This run uses the IHP SG13G2 PDK with a modified .lib file. The gates' delay, capacitance and power values were changed, so the results differ from those of the original IHP SG13G2. The other PDK files (.lef, .gds, wire RC) are unchanged.

`src/rtl/assoc_cache_system_pkg.sv`:
```
// Shared types and address-field helpers for the set-associative write-through cache.
package assoc_cache_system_pkg;

  typedef enum logic {
    IDLE = 1'b0,
    FILL = 1'b1
  } cache_state_e;

  function automatic int off_w(input int block_words);
    return $clog2(block_words);
  endfunction

  function automatic int idx_w(input int sets);
    return $clog2(sets);
  endfunction

  // Bit 0 is the byte select; everything above offset and index is tag.
  function automatic int tag_w(input int awidth, input int block_words, input int sets);
    return awidth - 1 - off_w(block_words) - idx_w(sets);
  endfunction

  localparam int OFF_W = off_w(8);
  localparam int IDX_W = idx_w(8);
  localparam int TAG_W = tag_w(16, 8, 8);

  function automatic logic [31:0] addr_offset(input logic [31:0] addr, input int ow);
    return (addr >> 1) & ((32'd1 << ow) - 32'd1);
  endfunction

  function automatic logic [31:0] addr_index(input logic [31:0] addr, input int ow, input int iw);
    return (addr >> (1 + ow)) & ((32'd1 << iw) - 32'd1);
  endfunction

  function automatic logic [31:0] addr_tag(input logic [31:0] addr, input int ow, input int iw);
    return addr >> (1 + ow + iw);
  endfunction

endpackage

```
`src/rtl/cache_way_array.sv`:
```
// One cache way: tag, valid and data storage with a combinational lookup port
// and a single write port (data word write plus tag/valid install).
module cache_way_array
  import assoc_cache_system_pkg::*;
#(
  parameter int DWIDTH   = 16,
  parameter int TAG_BITS = TAG_W,
  parameter int IDX_BITS = IDX_W,
  parameter int OFF_BITS = OFF_W
) (
  input  logic                clk,
  input  logic                rst,
  input  logic [IDX_BITS-1:0] lk_idx,
  input  logic [OFF_BITS-1:0] lk_off,
  input  logic [TAG_BITS-1:0] lk_tag,
  output logic                hit,
  output logic                vld,
  output logic [DWIDTH-1:0]   rdata,
  input  logic                wr_en,
  input  logic [IDX_BITS-1:0] wr_idx,
  input  logic [OFF_BITS-1:0] wr_off,
  input  logic [DWIDTH-1:0]   wr_data,
  input  logic                tag_wr,
  input  logic [TAG_BITS-1:0] tag_val
);

  localparam int NSETS  = 1 << IDX_BITS;
  localparam int NWORDS = NSETS << OFF_BITS;

  logic [DWIDTH-1:0]   data_mem [NWORDS];
  logic [TAG_BITS-1:0] tag_mem  [NSETS];
  logic [NSETS-1:0]    valid_q;

  // Data and tags are left unreset; only the valid bits gate a hit.
  always_ff @(posedge clk) begin
    if (wr_en)  data_mem[{wr_idx, wr_off}] <= wr_data;
    if (tag_wr) tag_mem[wr_idx] <= tag_val;
  end

  always_ff @(posedge clk or negedge rst) begin
    if (!rst)        valid_q <= '0;
    else if (tag_wr) valid_q[wr_idx] <= 1'b1;
  end

  assign vld   = valid_q[lk_idx];
  assign hit   = vld && (tag_mem[lk_idx] == lk_tag);
  assign rdata = data_mem[{lk_idx, lk_off}];

endmodule

```
`src/rtl/assoc_cache_system.sv`:
```
// Set-associative write-through, no-write-allocate cache with a block-fill FSM.
// Memory port: a request transfers on any cycle where mem_req_valid && mem_req_ready; responses arrive in order.
module assoc_cache_system
  import assoc_cache_system_pkg::*;
#(
  parameter int DWIDTH      = 16,
  parameter int AWIDTH      = 16,
  parameter int SETS        = 8,
  parameter int WAYS        = 2,
  parameter int BLOCK_WORDS = 8
) (
  input  logic              clk,
  input  logic              rst,
  input  logic              mem_en,
  input  logic              mem_read,
  input  logic              mem_write,
  input  logic [AWIDTH-1:0] addr_in,
  input  logic [DWIDTH-1:0] data_in,
  output logic [DWIDTH-1:0] data_out,
  output logic              cache_miss_stall,
  output logic              mem_req_valid,
  output logic              mem_req_write,
  output logic [AWIDTH-1:0] mem_req_addr,
  output logic [DWIDTH-1:0] mem_req_wdata,
  input  logic              mem_req_ready,
  input  logic              mem_rsp_valid,
  input  logic [DWIDTH-1:0] mem_rsp_data
);

  localparam int OFF_BITS = off_w(BLOCK_WORDS);
  localparam int IDX_BITS = idx_w(SETS);
  localparam int TAG_BITS = tag_w(AWIDTH, BLOCK_WORDS, SETS);

  logic [OFF_BITS-1:0] acc_off;
  logic [IDX_BITS-1:0] acc_idx;
  logic [TAG_BITS-1:0] acc_tag;

  assign acc_off = OFF_BITS'(addr_offset(32'(addr_in), OFF_BITS));
  assign acc_idx = IDX_BITS'(addr_index(32'(addr_in), OFF_BITS, IDX_BITS));
  assign acc_tag = TAG_BITS'(addr_tag(32'(addr_in), OFF_BITS, IDX_BITS));

  cache_state_e        state_q, state_d;
  logic [OFF_BITS:0]   req_cnt_q;
  logic [OFF_BITS-1:0] rsp_cnt_q;
  logic                victim_q, victim_sel;
  logic [IDX_BITS-1:0] fill_idx_q;
  logic [TAG_BITS-1:0] fill_tag_q;
  logic                start_fill;

  logic [WAYS-1:0]     way_hit, way_vld, way_wr_en, way_tag_wr;
  logic [DWIDTH-1:0]   way_rdata [WAYS];
  logic [IDX_BITS-1:0] wr_idx;
  logic [OFF_BITS-1:0] wr_off;
  logic [DWIDTH-1:0]   wr_data;
  logic                hit_any, hit_way;

  logic                lru_cur, lru_upd, lru_val;
  logic [IDX_BITS-1:0] lru_idx;

  for (genvar w = 0; w < WAYS; w++) begin : g_way
    cache_way_array #(
      .DWIDTH   (DWIDTH),
      .TAG_BITS (TAG_BITS),
      .IDX_BITS (IDX_BITS),
      .OFF_BITS (OFF_BITS)
    ) u_way (
      .clk     (clk),
      .rst     (rst),
      .lk_idx  (acc_idx),
      .lk_off  (acc_off),
      .lk_tag  (acc_tag),
      .hit     (way_hit[w]),
      .vld     (way_vld[w]),
      .rdata   (way_rdata[w]),
      .wr_en   (way_wr_en[w]),
      .wr_idx  (wr_idx),
      .wr_off  (wr_off),
      .wr_data (wr_data),
      .tag_wr  (way_tag_wr[w]),
      .tag_val (fill_tag_q)
    );
  end

  // Per-set bit naming the least recently used way; absent when direct-mapped.
  if (WAYS == 2) begin : g_lru
    logic [SETS-1:0] lru_q;
    always_ff @(posedge clk or negedge rst) begin
      if (!rst)         lru_q <= '0;
      else if (lru_upd) lru_q[lru_idx] <= lru_val;
    end
    assign lru_cur = lru_q[acc_idx];
  end else begin : g_no_lru
    assign lru_cur = 1'b0;
  end

  always_comb begin
    hit_way = 1'b0;
    for (int i = 0; i < WAYS; i++) begin
      if (way_hit[i]) hit_way = 1'(i);
    end
  end

  assign hit_any    = |way_hit;
  assign victim_sel = !way_vld[0] ? 1'b0 :
                      ((WAYS == 2) && !way_vld[WAYS-1]) ? 1'b1 : lru_cur;

  always_comb begin
    state_d          = state_q;
    data_out         = '0;
    cache_miss_stall = 1'b0;
    mem_req_valid    = 1'b0;
    mem_req_write    = 1'b0;
    mem_req_addr     = '0;
    mem_req_wdata    = '0;
    way_wr_en        = '0;
    way_tag_wr       = '0;
    wr_idx           = acc_idx;
    wr_off           = acc_off;
    wr_data          = data_in;
    lru_upd          = 1'b0;
    lru_idx          = acc_idx;
    lru_val          = ~hit_way;
    start_fill       = 1'b0;
    // Outputs are forced low for as long as reset is held.
    if (rst) begin
      case (state_q)
        IDLE: begin
          if (mem_en && mem_write) begin
            mem_req_valid    = 1'b1;
            mem_req_write    = 1'b1;
            mem_req_addr     = {addr_in[AWIDTH-1:1], 1'b0};
            mem_req_wdata    = data_in;
            cache_miss_stall = !mem_req_ready;
            if (mem_req_ready && hit_any) begin
              way_wr_en[hit_way] = 1'b1;
              lru_upd            = 1'b1;
            end
          end else if (mem_en && mem_read) begin
            if (hit_any) begin
              data_out = way_rdata[hit_way];
              lru_upd  = 1'b1;
            end else begin
              cache_miss_stall = 1'b1;
              start_fill       = 1'b1;
              state_d          = FILL;
            end
          end
        end
        FILL: begin
          cache_miss_stall = 1'b1;
          mem_req_valid    = !req_cnt_q[OFF_BITS];
          mem_req_addr     = {fill_tag_q, fill_idx_q, req_cnt_q[OFF_BITS-1:0], 1'b0};
          wr_idx           = fill_idx_q;
          wr_off           = rsp_cnt_q;
          wr_data          = mem_rsp_data;
          if (mem_rsp_valid) begin
            way_wr_en[victim_q] = 1'b1;
            if (&rsp_cnt_q) begin
              way_tag_wr[victim_q] = 1'b1;
              lru_upd              = 1'b1;
              lru_idx              = fill_idx_q;
              lru_val              = ~victim_q;
              state_d              = IDLE;
            end
          end
        end
        default: ;
      endcase
    end
  end

  // The fill target is latched so the block completes even if the requester lets go.
  always_ff @(posedge clk or negedge rst) begin
    if (!rst) begin
      state_q    <= IDLE;
      req_cnt_q  <= '0;
      rsp_cnt_q  <= '0;
      victim_q   <= 1'b0;
      fill_idx_q <= '0;
      fill_tag_q <= '0;
    end else begin
      state_q <= state_d;
      if (start_fill) begin
        req_cnt_q  <= '0;
        rsp_cnt_q  <= '0;
        victim_q   <= victim_sel;
        fill_idx_q <= acc_idx;
        fill_tag_q <= acc_tag;
      end else if (state_q == FILL) begin
        if (mem_req_valid && mem_req_ready) req_cnt_q <= req_cnt_q + 1'b1;
        if (mem_rsp_valid)                  rsp_cnt_q <= rsp_cnt_q + 1'b1;
      end
    end
  end

endmodule

```
`config.mk`:
```
export PLATFORM = ihp-sg13g2
export DESIGN_NAME = assoc_cache_system
export DESIGN_NICKNAME = d
export VERILOG_FILES = /design/src/rtl/assoc_cache_system_pkg.sv /design/src/rtl/cache_way_array.sv /design/src/rtl/assoc_cache_system.sv
export SDC_FILE = /design/constraint.sdc
export NUM_CORES = 2
export LEC_CHECK = 0
export BUFFER_PORTS_ARGS = -buffer_cell sg13g2_buf_4
export CELL_PAD_IN_SITES_DETAIL_PLACEMENT = 0
export CELL_PAD_IN_SITES_GLOBAL_PLACEMENT = 1
export CORE_ASPECT_RATIO = 1.25
export CORE_MARGIN = 18
export CORE_UTILIZATION = 39
export DETAILED_ROUTE_END_ITERATION = 6
export GPL_TIMING_DRIVEN = 0
export LIB_FILES = /design/modified/sg13g2_stdcell_typ_1p20V_25C.lib
export MAX_ROUTING_LAYER = Metal4
export PLACE_DENSITY_LB_ADDON = 0.05
export SETUP_SLACK_MARGIN = 0.5
export SYNTH_ARGS = -nofsm -noshare
export SYNTH_HDL_FRONTEND = slang
export SYNTH_SLANG_ARGS = --single-unit
```
`constraint.sdc`:
```
create_clock -name clk -period 5.75 [get_ports clk]
set_clock_uncertainty 0.2 [all_clocks]
set_input_delay 0 -clock clk [delete_from_list [all_inputs] [get_ports clk]]
set_output_delay 0 -clock clk [all_outputs]
set_load 0.01 [all_outputs]
```
`ihp-sg13g2_excerpts/config.mk`:
```
# Excerpt of ihp-sg13g2/config.mk
# A value set with ?= is a default, which the design's own settings replace.
export DONT_USE_CELLS += \
sg13g2_lgcp_1 \
sg13g2_sighold \
sg13g2_slgcp_1 \
sg13g2_dfrbp_2
export CORE_MARGIN ?= 17.5
export PLACE_DENSITY ?= 0.65
export MIN_ROUTING_LAYER    ?= Metal2
export MAX_ROUTING_LAYER    ?= Metal5
```
`ihp-sg13g2_excerpts/tech.lef`:
```
# Excerpt of ihp-sg13g2/lef/sg13g2_tech.lef
LAYER Metal1
  TYPE ROUTING ;
  DIRECTION HORIZONTAL ;
  PITCH 0.42 ;
  WIDTH 0.16 ;
END Metal1
LAYER Metal2
  TYPE ROUTING ;
  DIRECTION VERTICAL ;
  PITCH 0.48 ;
  WIDTH 0.20 ;
END Metal2
LAYER Metal3
  TYPE ROUTING ;
  DIRECTION HORIZONTAL ;
  PITCH 0.42 ;
  WIDTH 0.20 ;
END Metal3
LAYER Metal4
  TYPE ROUTING ;
  DIRECTION VERTICAL ;
  PITCH 0.48 ;
  WIDTH 0.20 ;
END Metal4
LAYER Metal5
  TYPE ROUTING ;
  DIRECTION HORIZONTAL ;
  PITCH 0.42 ;
  WIDTH 0.20 ;
END Metal5
# Excerpt of ihp-sg13g2/lef/sg13g2_stdcell.lef
SITE CoreSite
  CLASS CORE ;
  SIZE 0.48 BY 3.78 ;
END CoreSite
```
`ihp-sg13g2_excerpts/setRC.tcl`:
```
# Excerpt of ihp-sg13g2/setRC.tcl
# Resistance in kohm and capacitance in pF, per um of wire. Final timing uses extracted values instead.
set_layer_rc -layer Metal2 -resistance 2.53519E-03 -capacitance 1.69121E-04
set_layer_rc -layer Metal3 -resistance 1.54329E-03 -capacitance 1.82832E-04
set_layer_rc -layer Metal4 -resistance 6.31424E-04 -capacitance 1.66454E-04
set_layer_rc -layer Metal5 -resistance 6.84051E-04 -capacitance 8.57431E-05
set_wire_rc -signal -resistance 2.07259E-03 -capacitance 1.73072E-04
set_wire_rc -clock -resistance 2.48603E-03 -capacitance 1.44812E-04
```
`ihp-sg13g2_excerpts/modified/cells.lib`:
```
/* Modified .lib (not the original IHP SG13G2 values) */
/* An excerpt, not the whole library; the values are the modified ones that the flow read. Cells:
   for some kinds of gate, the type with the most instances after synthesis. Some cells of the worst
   setup path after layout are included. Some of that path's arcs have their delay table, with only
   the index points near the path's slews and loads. Where several tables fit an arc's edges, the
   slowest sets its delay; tables that set no delay on this path are left out. The other tables are
   samples, cut to their first index points. Other cells, attributes and tables are omitted. */
/* /design/modified/sg13g2_stdcell_typ_1p20V_25C.lib (modified) */
library (sg13g2_stdcell_typ_1p20V_25C) {
  delay_model : table_lookup;
  capacitive_load_unit (1,pf);
  leakage_power_unit : "1pW";
  time_unit : "1ns";
  voltage_unit : "1V";
  input_threshold_pct_fall : 50;
  input_threshold_pct_rise : 50;
  nom_voltage : 1.2;
  output_threshold_pct_fall : 50;
  output_threshold_pct_rise : 50;
  slew_lower_threshold_pct_fall : 20;
  slew_lower_threshold_pct_rise : 20;
  slew_upper_threshold_pct_fall : 80;
  slew_upper_threshold_pct_rise : 80;
  power_lut_template (POWER_7x7ds1) {
    variable_1 : input_transition_time;
    variable_2 : total_output_net_capacitance;
  }
  lu_table_template (TIMING_DELAY_7x7ds1) {
    variable_1 : input_net_transition;
    variable_2 : total_output_net_capacitance;
  }
  power_lut_template (passive_POWER_7x1ds1) {
    variable_1 : input_transition_time;
  }
  cell (sg13g2_a21oi_1) {
    area : 9.072;
    cell_leakage_power : 68.6862;
    pin (Y) {
      direction : "output";
      function : "!((A1*A2)+B1)";
      timing () {
        related_pin : "B1";
        timing_sense : negative_unate;
        timing_type : combinational;
        when : "(A1 * !A2)";
        cell_rise (TIMING_DELAY_7x7ds1) {
          index_1 ("0.3294, 0.6408");
          index_2 ("0.0234, 0.039");
          values ( \
            "0.361946, 0.480369", \
            "0.469577, 0.614654" \
          );
        }
      }
    }
    pin (A1) {
      direction : "input";
      capacitance : 0.00340573;
      rise_capacitance : 0.00337409;
      fall_capacitance : 0.00343737;
    }
    pin (A2) {
      direction : "input";
      capacitance : 0.00344592;
      rise_capacitance : 0.00349828;
      fall_capacitance : 0.00339357;
    }
    pin (B1) {
      direction : "input";
      capacitance : 0.00325247;
      rise_capacitance : 0.00333214;
      fall_capacitance : 0.0031728;
    }
  }
  cell (sg13g2_and2_1) {
    area : 9.072;
    cell_leakage_power : 46.7874;
    pin (X) {
      direction : "output";
      function : "(A*B)";
      timing () {
        related_pin : "A";
        timing_sense : positive_unate;
        timing_type : combinational;
        cell_rise (TIMING_DELAY_7x7ds1) {
          index_1 ("0.0186, 0.0966");
          index_2 ("0.001, 0.0234");
          values ( \
            "0.11801, 0.240446", \
            "0.175307, 0.299476" \
          );
        }
      }
    }
    pin (A) {
      direction : "input";
      capacitance : 0.00216118;
      rise_capacitance : 0.00216271;
      fall_capacitance : 0.00215963;
    }
    pin (B) {
      direction : "input";
      capacitance : 0.0021557;
      rise_capacitance : 0.00220107;
      fall_capacitance : 0.00211033;
    }
  }
  cell (sg13g2_buf_1) {
    area : 7.2576;
    cell_leakage_power : 45.23;
    pin (X) {
      direction : "output";
      function : "A";
      internal_power () {
        related_pin : "A";
        rise_power (POWER_7x7ds1) {
          index_1 ("0.0186, 0.0966");
          index_2 ("0.001, 0.0234, 0.039");
          values ( \
            "0.00988595, 0.0105952, 0.010577", \
            "0.00941648, 0.00999786, 0.0101307" \
          );
        }
      }
    }
    pin (A) {
      direction : "input";
      capacitance : 0.0026708;
      rise_capacitance : 0.00270542;
      fall_capacitance : 0.00263618;
    }
  }
  cell (sg13g2_buf_8) {
    area : 23.5872;
    pin (X) {
      direction : "output";
      function : "A";
      timing () {
        related_pin : "A";
        timing_sense : positive_unate;
        timing_type : combinational;
        cell_fall (TIMING_DELAY_7x7ds1) {
          index_1 ("0.0186, 0.0966");
          index_2 ("0.001, 0.1872, 0.312");
          values ( \
            "0.0624104, 0.127298, 0.162659", \
            "0.099196, 0.165281, 0.200702" \
          );
        }
      }
    }
    pin (A) {
      direction : "input";
      capacitance : 0.0101076;
      rise_capacitance : 0.0102764;
      fall_capacitance : 0.00993881;
    }
  }
  cell (sg13g2_dfrbpq_1) {
    area : 48.9888;
    cell_leakage_power : 260.363;
    pin (Q) {
      direction : "output";
      function : "IQ";
      timing () {
        related_pin : "CLK";
        timing_sense : non_unate;
        timing_type : rising_edge;
        cell_rise (TIMING_DELAY_7x7ds1) {
          index_1 ("0.0186, 0.0966, 0.174");
          index_2 ("0.001, 0.0234");
          values ( \
            "0.187574, 0.265867", \
            "0.23266, 0.311642", \
            "0.263462, 0.3423" \
          );
        }
      }
    }
    pin (CLK) {
      direction : "input";
      capacitance : 0.00268659;
      rise_capacitance : 0.00288027;
      fall_capacitance : 0.00246063;
      internal_power () {
        rise_power (passive_POWER_7x1ds1) {
          index_1 ("0.0186, 0.0966, 0.174");
          values ( \
            "0.0112677, 0.0108737, 0.0109006" \
          );
        }
      }
    }
    pin (D) {
      direction : "input";
      capacitance : 0.00137703;
      rise_capacitance : 0.00136724;
      fall_capacitance : 0.00138683;
    }
    pin (RESET_B) {
      direction : "input";
      capacitance : 0.00493406;
      rise_capacitance : 0.00494369;
      fall_capacitance : 0.00492603;
    }
    ff (IQ,IQN) {
      clear : "RESET_B'";
      clocked_on : "CLK";
      next_state : "D";
    }
  }
  cell (sg13g2_inv_1) {
    area : 5.4432;
    cell_leakage_power : 21.4211;
    pin (Y) {
      direction : "output";
      function : "!(A)";
      timing () {
        related_pin : "A";
        timing_sense : negative_unate;
        timing_type : combinational;
        cell_rise (TIMING_DELAY_7x7ds1) {
          index_1 ("0.0186, 0.0966");
          index_2 ("0.001, 0.0234, 0.039");
          values ( \
            "0.0382503, 0.157908, 0.238335", \
            "0.0740901, 0.236925, 0.320556" \
          );
        }
      }
    }
    pin (A) {
      direction : "input";
      capacitance : 0.00246601;
      rise_capacitance : 0.00251051;
      fall_capacitance : 0.00242151;
    }
  }
  cell (sg13g2_mux2_1) {
    area : 18.144;
    cell_leakage_power : 137.95;
    pin (X) {
      direction : "output";
      function : "(!S*A0)+(S*A1)";
      timing () {
        related_pin : "S";
        timing_sense : negative_unate;
        timing_type : combinational;
        when : "(A0 * !A1)";
        cell_fall (TIMING_DELAY_7x7ds1) {
          index_1 ("0.0966, 0.174, 0.3294, 0.6408");
          index_2 ("0.001, 0.0234, 0.039");
          values ( \
            "0.235629, 0.326056, 0.375717", \
            "0.264774, 0.35504, 0.404905", \
            "0.306581, 0.396975, 0.446704", \
            "0.367731, 0.458158, 0.508017" \
          );
        }
      }
      internal_power () {
        related_pin : "S";
        rise_power (POWER_7x7ds1) {
          index_1 ("0.0186, 0.0966, 0.174");
          index_2 ("0.001, 0.0234, 0.039");
          values ( \
            "0.00998445, 0.0104031, 0.0104334", \
            "0.00988397, 0.0102814, 0.0103456", \
            "0.00984965, 0.0101692, 0.010237" \
          );
        }
      }
    }
    pin (A0) {
      direction : "input";
      capacitance : 0.00347569;
      rise_capacitance : 0.00352876;
      fall_capacitance : 0.0034226;
    }
    pin (A1) {
      direction : "input";
      capacitance : 0.00360576;
      rise_capacitance : 0.00365862;
      fall_capacitance : 0.0035529;
    }
    pin (S) {
      direction : "input";
      capacitance : 0.00631289;
      rise_capacitance : 0.00637074;
      fall_capacitance : 0.00625504;
    }
  }
  cell (sg13g2_nand2_1) {
    area : 7.2576;
    cell_leakage_power : 54.4346;
    pin (Y) {
      direction : "output";
      function : "!(A*B)";
    }
    pin (A) {
      direction : "input";
      capacitance : 0.00308795;
      rise_capacitance : 0.00313257;
      fall_capacitance : 0.00304332;
    }
    pin (B) {
      direction : "input";
      capacitance : 0.00318659;
      rise_capacitance : 0.00331275;
      fall_capacitance : 0.00306041;
    }
  }
  cell (sg13g2_nand3_1) {
    area : 9.072;
    pin (Y) {
      direction : "output";
      function : "!(A*B*C)";
      timing () {
        related_pin : "A";
        timing_sense : negative_unate;
        timing_type : combinational;
        cell_fall (TIMING_DELAY_7x7ds1) {
          index_1 ("0.0186, 0.0966");
          index_2 ("0.001, 0.0234, 0.039");
          values ( \
            "0.0680909, 0.279377, 0.423624", \
            "0.107602, 0.336476, 0.481545" \
          );
        }
      }
    }
    pin (A) {
      direction : "input";
      capacitance : 0.00308135;
      rise_capacitance : 0.00311984;
      fall_capacitance : 0.00304287;
    }
    pin (B) {
      direction : "input";
      capacitance : 0.00322015;
      rise_capacitance : 0.00333295;
      fall_capacitance : 0.00310735;
    }
    pin (C) {
      direction : "input";
      capacitance : 0.00318771;
      rise_capacitance : 0.00331727;
      fall_capacitance : 0.00305816;
    }
  }
  cell (sg13g2_nor3_2) {
    area : 16.3296;
    cell_leakage_power : 76.1411;
    pin (Y) {
      direction : "output";
      function : "!(A+B+C)";
      timing () {
        related_pin : "C";
        timing_sense : negative_unate;
        timing_type : combinational;
        cell_rise (TIMING_DELAY_7x7ds1) {
          index_1 ("0.174, 0.3294");
          index_2 ("0.001, 0.0468, 0.078");
          values ( \
            "0.11228, 0.42002, 0.604797", \
            "0.13854, 0.499563, 0.689946" \
          );
        }
      }
    }
    pin (A) {
      direction : "input";
      capacitance : 0.00599008;
      rise_capacitance : 0.00592167;
      fall_capacitance : 0.00605849;
    }
    pin (B) {
      direction : "input";
      capacitance : 0.00598187;
      rise_capacitance : 0.00598016;
      fall_capacitance : 0.00598358;
    }
    pin (C) {
      direction : "input";
      capacitance : 0.00579472;
      rise_capacitance : 0.00597288;
      fall_capacitance : 0.00561656;
    }
  }
  cell (sg13g2_o21ai_1) {
    area : 9.072;
    cell_leakage_power : 78.5168;
    pin (Y) {
      direction : "output";
      function : "!((A1+A2)*B1)";
      timing () {
        related_pin : "A1";
        timing_sense : negative_unate;
        timing_type : combinational;
        cell_rise (TIMING_DELAY_7x7ds1) {
          index_1 ("0.0186, 0.0966");
          index_2 ("0.001, 0.0234, 0.039");
          values ( \
            "0.0955833, 0.319787, 0.473307", \
            "0.136348, 0.366126, 0.520051" \
          );
        }
      }
    }
    pin (A1) {
      direction : "input";
      capacitance : 0.00354013;
      rise_capacitance : 0.00363739;
      fall_capacitance : 0.00344287;
    }
    pin (A2) {
      direction : "input";
      capacitance : 0.00350763;
      rise_capacitance : 0.00370392;
      fall_capacitance : 0.00331134;
    }
    pin (B1) {
      direction : "input";
      capacitance : 0.00337011;
      rise_capacitance : 0.0034646;
      fall_capacitance : 0.00327562;
    }
  }
  cell (sg13g2_or2_1) {
    area : 9.072;
    cell_leakage_power : 65.4901;
    pin (X) {
      direction : "output";
      function : "(A+B)";
      timing () {
        related_pin : "A";
        timing_sense : positive_unate;
        timing_type : combinational;
        cell_rise (TIMING_DELAY_7x7ds1) {
          index_1 ("0.0186, 0.0966");
          index_2 ("0.001, 0.0234, 0.039");
          values ( \
            "0.077786, 0.168831, 0.228768", \
            "0.129072, 0.220839, 0.280849" \
          );
        }
      }
    }
    pin (A) {
      direction : "input";
      capacitance : 0.00219719;
      rise_capacitance : 0.00218878;
      fall_capacitance : 0.00220559;
    }
    pin (B) {
      direction : "input";
      capacitance : 0.00204444;
      rise_capacitance : 0.00209057;
      fall_capacitance : 0.00199829;
    }
  }
  cell (sg13g2_tiehi) {
    area : 7.2576;
    cell_leakage_power : 22.0651;
    pin (L_HI) {
      direction : "output";
      function : "1";
    }
  }
  cell (sg13g2_xnor2_1) {
    area : 14.5152;
    cell_leakage_power : 72.0638;
    pin (Y) {
      direction : "output";
      function : "!(A^B)";
      timing () {
        related_pin : "B";
        timing_sense : non_unate;
        timing_type : combinational;
        cell_rise (TIMING_DELAY_7x7ds1) {
          index_1 ("0.0186, 0.0966, 0.174");
          index_2 ("0.001, 0.0234");
          values ( \
            "0.0622248, 0.237877", \
            "0.0995796, 0.285414", \
            "0.123007, 0.330656" \
          );
        }
      }
    }
    pin (A) {
      direction : "input";
      capacitance : 0.00624019;
      rise_capacitance : 0.00627703;
      fall_capacitance : 0.00620335;
    }
    pin (B) {
      direction : "input";
      capacitance : 0.00564802;
      rise_capacitance : 0.00567167;
      fall_capacitance : 0.00562438;
    }
  }
}
```
The following results are with the modified .lib, not the original.
=== The excerpt's cells in the synthesized netlist ===
{| class="wikitable"
|+ Cells by type
! cell type !! count !! area of all instances (um2)
|-
| mux2_1 || 2259 || 40987.3
|-
| dfrbpq_1 || 2237 || 109587.9
|-
| buf_1 || 378 || 2743.4
|-
| buf_8 || 163 || 3844.7
|-
| nor3_2 || 65 || 1061.4
|-
| nand2_1 || 44 || 319.3
|-
| a21oi_1 || 35 || 317.5
|-
| inv_1 || 24 || 130.6
|-
| or2_1 || 23 || 208.7
|-
| xnor2_1 || 21 || 304.8
|-
| and2_1 || 20 || 181.4
|-
| nand3_1 || 20 || 181.4
|-
| o21ai_1 || 7 || 63.5
|-
| tiehi || 1 || 7.3
|-
| other types (29) || 1152 || 35679.6
|-
| all cells || 6449 || 195619.0
|}

=== Cell delays on the worst setup path of the routed design ===
Loads are pin plus wire capacitance. Wire resistance can move a delay away from a plain table lookup.

* Path type: input-to-output
* Input arrival: 0.0000 ns

{| class="wikitable"
|+ Arc by arc
! cell type !! timing arc !! transitions !! wire delay to the input (ns) !! input slew (ns) !! fanout !! load capacitance (pF) !! cell delay (ns)
|-
| buf_8 || A -> X || rise -> rise || 0.0001 || 0.0002 || 3 || 0.0291 || 0.0571
|-
| buf_2 || A -> X || rise -> rise || 0.0002 || 0.0260 || 8 || 0.1000 || 0.2000
|-
| buf_8 || A -> X || rise -> rise || 0.0020 || 0.2062 || 3 || 0.0345 || 0.1379
|-
| buf_2 || A -> X || rise -> rise || 0.0001 || 0.0376 || 8 || 0.1038 || 0.2100
|-
| buf_8 || A -> X || rise -> rise || 0.0059 || 0.2148 || 3 || 0.0383 || 0.1414
|-
| buf_2 || A -> X || rise -> rise || 0.0001 || 0.0395 || 8 || 0.0980 || 0.2042
|-
| buf_4 || A -> X || rise -> rise || 0.0038 || 0.2029 || 3 || 0.1240 || 0.2394
|-
| buf_2 || A -> X || rise -> rise || 0.0015 || 0.1358 || 8 || 0.1432 || 0.3018
|-
| mux2_1 || S -> X || rise -> fall || 0.0006 || 0.2935 || 1 || 0.0114 || 0.3388
|-
| xnor2_1 || B -> Y || fall -> rise || 0.0002 || 0.0802 || 1 || 0.0041 || 0.1175
|-
| nand3_1 || A -> Y || rise -> fall || 0.0000 || 0.0964 || 1 || 0.0152 || 0.2523
|-
| buf_4 || A -> X || fall -> fall || 0.0003 || 0.2335 || 2 || 0.0221 || 0.1520
|-
| buf_1 || A -> X || fall -> fall || 0.0004 || 0.0389 || 8 || 0.0699 || 0.2169
|-
| nor3_2 || C -> Y || fall -> rise || 0.0003 || 0.2174 || 3 || 0.0259 || 0.2948
|-
| nor2_2 || B -> Y || rise -> fall || 0.0006 || 0.2836 || 4 || 0.0182 || 0.1610
|-
| nand3b_1 || A_N -> Y || fall -> fall || 0.0002 || 0.1193 || 1 || 0.0399 || 0.5415
|-
| buf_4 || A -> X || fall -> fall || 0.0023 || 0.5347 || 7 || 0.0657 || 0.2413
|-
| buf_8 || A -> X || fall -> fall || 0.0024 || 0.0792 || 3 || 0.0670 || 0.1124
|-
| buf_1 || A -> X || fall -> fall || 0.0023 || 0.0410 || 8 || 0.1107 || 0.3032
|-
| a21oi_1 || B1 -> Y || fall -> rise || 0.0100 || 0.3418 || 1 || 0.0250 || 0.3779
|-
| buf_4 || A -> X || rise -> rise || 0.0009 || 0.3170 || 1 || 0.0135 || 0.1919
|}

* Data arrival time: 4.8279 ns
* Required time: 5.5500 ns
* Path slack: 0.7221 ns

The following results are with the modified .lib, not the original.
==> run metrics <==
outcome completed; number of buffers created by CTS between 300 and 400; share of the synthesized area in the top cell type 56.0%; Hold WS about 0.057 ns; Worst VDD drop between 4 and 5 mV; CTS tree done; fin. max-slew vios 0; # Max-Cap Violations 0; register area share after synthesis between 50% and 60%; power per cell area 230 nW/um^2; Rows roughly 210; first-pass GRT wire length ~780 mm; max-fanout violation count 0; Final Hold Vio Count 0; area grow syn2layout 20.7%; fillers 26,755; I/O Buffers 88; fin crit period ~5.0 ns; initial antenna violation count 34; initial drt markers approximately 4,400; Buffers & Inverters on Critical Path 14; setup TNS 0 ns; ranking of synthesized cells by area dfrbpq_1 (56%), mux2_1 (21%), mux4_1 (14%), buf_16 (2.4%), buf_8 (2.0%); grt total ovfl 0; ys flop type dfrbpq_1; dominant cell type by area after synthesis dfrbpq_1; crit start category primary input; LEAKAGE between 7000 and 8000 nW; DRC Markers 0; WS Path Type primary input to output port; Final Cycle Share 87.4%; fmax between 150 and 200 MHz; nature of the critical path endpoint output port; gr usage total 18.7%; Longest Clk Path Bufs 4; Antenna Violating Nets Remaining 0; Worst slew margin 56.0%; CP max-delay cell nand3b_1; Die W about 670 um; Avg Cell Area, Syn ~30 sq um; worst-path cell chain buf_8 -> buf_2 -> buf_8 -> buf_2 -> buf_8 -> buf_2 -> buf_4 -> buf_2 -> mux2_1 -> xnor2_1 -> nand3_1 -> buf_4 -> buf_1 -> nor3_2 -> nor2_2 -> nand3b_1 -> buf_4 -> buf_8 -> buf_1 -> a21oi_1 -> buf_4; max incr delay on CP between 0.5 and 0.6 ns; crit path max fanout 8; RSZ-0062 raised after global routing true; CP top delay family buffers and inverters; placement-stage cell area 217,000 sq um; clock root buffer buf_16; gp weighted congestion between 0.5 and 0.6; IO Count roughly 110; via count between 60,000 and 70,000; # Taps 0; top-count cell post-synth mux2_1; Core Box Area 500,000 sq um; DP Wirelength 486 mm; WP data arrival 4.83 ns; H-tree depth 6; Place WS -2.01 ns; HP Class primary input to output port; final setup fails 0; Least-Margin Pin Slew about 1.1 ns; largest net degree at the start of global routing 9; die area 554,000 sq um; synth cell count leaders mux2_1 (2,259), dfrbpq_1 (2,237), mux4_1 (709), buf_1 (378), buf_8 (163); layout cell share with drive strength beyond 1 between 10% and 20%; final instance area roughly 240,000 sq um; Worst Setup Slack, final around 0.72 ns; die height just over 800 um; Routed wire per std cell approximately 60 um; cell count after synthesis 6,449; nets@finish just under 10,000; FF+latch count, synth approximately 2,200; clock latency at the later pin of the worst-skew pair between 0.4 and 0.5 ns; Detailed Routing Iterations Pass 1 5; Mapped Area between 150,000 and 200,000 sq um; vias per cell between 6 and 7; Ys Warns 1; Sink Count roughly 2,200; total wire length 601 mm; starting density of the core roughly two fifths; Crit path required time 5.55 ns; vias in the first global route about 68,000; post-synth cell types between 40 and 50
## where the power goes
| group | switching (W) | total, W | internal, W |
|---|---|---|---|
| Sequential | 0.000836 | 0.0254 | 0.0246 |
| Clock | 0.00545 | 0.0226 | 0.0172 |
| Combinational | 0.00289 | 0.00626 | 0.00337 |
## cells by family after synthesis
kind of cell    share of synthesized area [%]
buf+inv                                  6.83
compound gates                          0.399
mux                                      34.8
xor+xnor                                0.178
simple gates                             1.77
other cells                           0.00742
flops                                    56.0
## metrics by stage
stage	util, %	power [W]	instances
2_1_floorplan	-	0.0294	8640
3_3_place_gp	42.5	0.0312	8728
3_5_place_dp	43.4	0.0317	9311
4_1_cts	47.2	0.0543	9767
5_1_grt	47.2	0.0554	9769
6_report	47.2	0.0543	9781
## path summary, 6_finish.rpt
check / startpoint / endpoint / slack (ns) / cells past startpoint
setup / recovery: addr_in[5] / data_out[13] / 0.72 / 21
hold / removal: data_in[4] / mem_req_wdata[4] / 0.06 / 3
setup reg to reg: g_way[1].u_way.tag_mem[2][8]$_DFFE_PP_ / g_way[1].u_way.data_mem[37][9]$_DFFE_PP_ / 1.36 / 16
hold reg to reg: g_way[0].u_way.valid_q[6]$_DFFE_PN0P_ / g_way[0].u_way.valid_q[6]$_DFFE_PN0P_ / 0.19 / 1
max in group asynchronous: rst / g_way[1].u_way.valid_q[4]$_DFFE_PN0P_ / 3.87 / 7
min in group asynchronous: rst / fill_tag_q[7]$_DFFE_PN0P_ / 0.51 / 4
## final cells by class
type,count,area [sq um],area share (%)
Clock inverter,1,10.9,0.00461
Buffer,802,13200,5.60
Clock buffer,393,17800,7.55
Inverter,26,152,0.0645
Sequential cell,2237,110000,46.4
Timing Repair Buffer,734,6700,2.84
Antenna cell,13,70.8,0.0300
Tie cell,2193,15900,6.74
Multi-Input combinational cell,3382,72700,30.8
## state kept, by name (all words and copies together), names as in the netlist
register / count
g_lru.lru_q: 8
victim_q: 1
g_way.u_way.valid_q: 16
rsp_cnt_q: 3
req_cnt_q: 4
g_way.u_way.data_mem: 2048
fill_tag_q: 9
g_way.u_way.tag_mem: 144
state_q: 1
fill_idx_q: 3
## per-layer routing
metal	share of wire, %	GRT usage, %	up-vias	wire (um)
Metal2	55	34.5	31976	331000
Metal4	3.9	1.01	0	23500
Metal1	-	-	30882	-
Metal5	0	-	-	0
Metal3	41	20.3	1423	246000
## cell usage in the layout (no fill, tap or decap), drive strengths merged
cell type and count:
and2 21, a21oi 46, antennanp 13, nand3b 3, nand2 46, or3 1, mux4 709, tielo 1
dlygate4sd3 62, nor2 96, nand3 20, dlygate4sd1 2, and3 6, dfrbpq 2237, buf 1849, mux2 2262
nor4 10, a22oi 15, a21o 6, nand2b 7, o21ai 7, inv 27, xor2 3, dlygate4sd2 16
or2 23, nor3 70, xnor2 21, nand4 4, nor2b 5, or4 1, tiehi 2192
## worst register-to-register path, stage by stage, from the launching register on
cell	delay (ns)
dfrbpq_1	0.22
mux4_1	0.29
mux2_2	0.21
xnor2_1	0.14
nand4_1	0.50
nor4_2	0.37
buf_8	0.16
a22oi_1	0.11
buf_8	0.12
buf_1	0.37
buf_16	0.18
buf_1	0.19
nor3_2	0.18
buf_8	0.15
buf_16	0.09
buf_1	0.38
mux2_1	0.36
## repair_timing
action	CTS	global route
endpoints found under the hold margin	181	0
endpoints found under the setup margin	23	16
setup buffers	0	0
resized for setup	52	4
hold buffers	62	0
No activity file was read; power rests on OpenSTA's default activity.
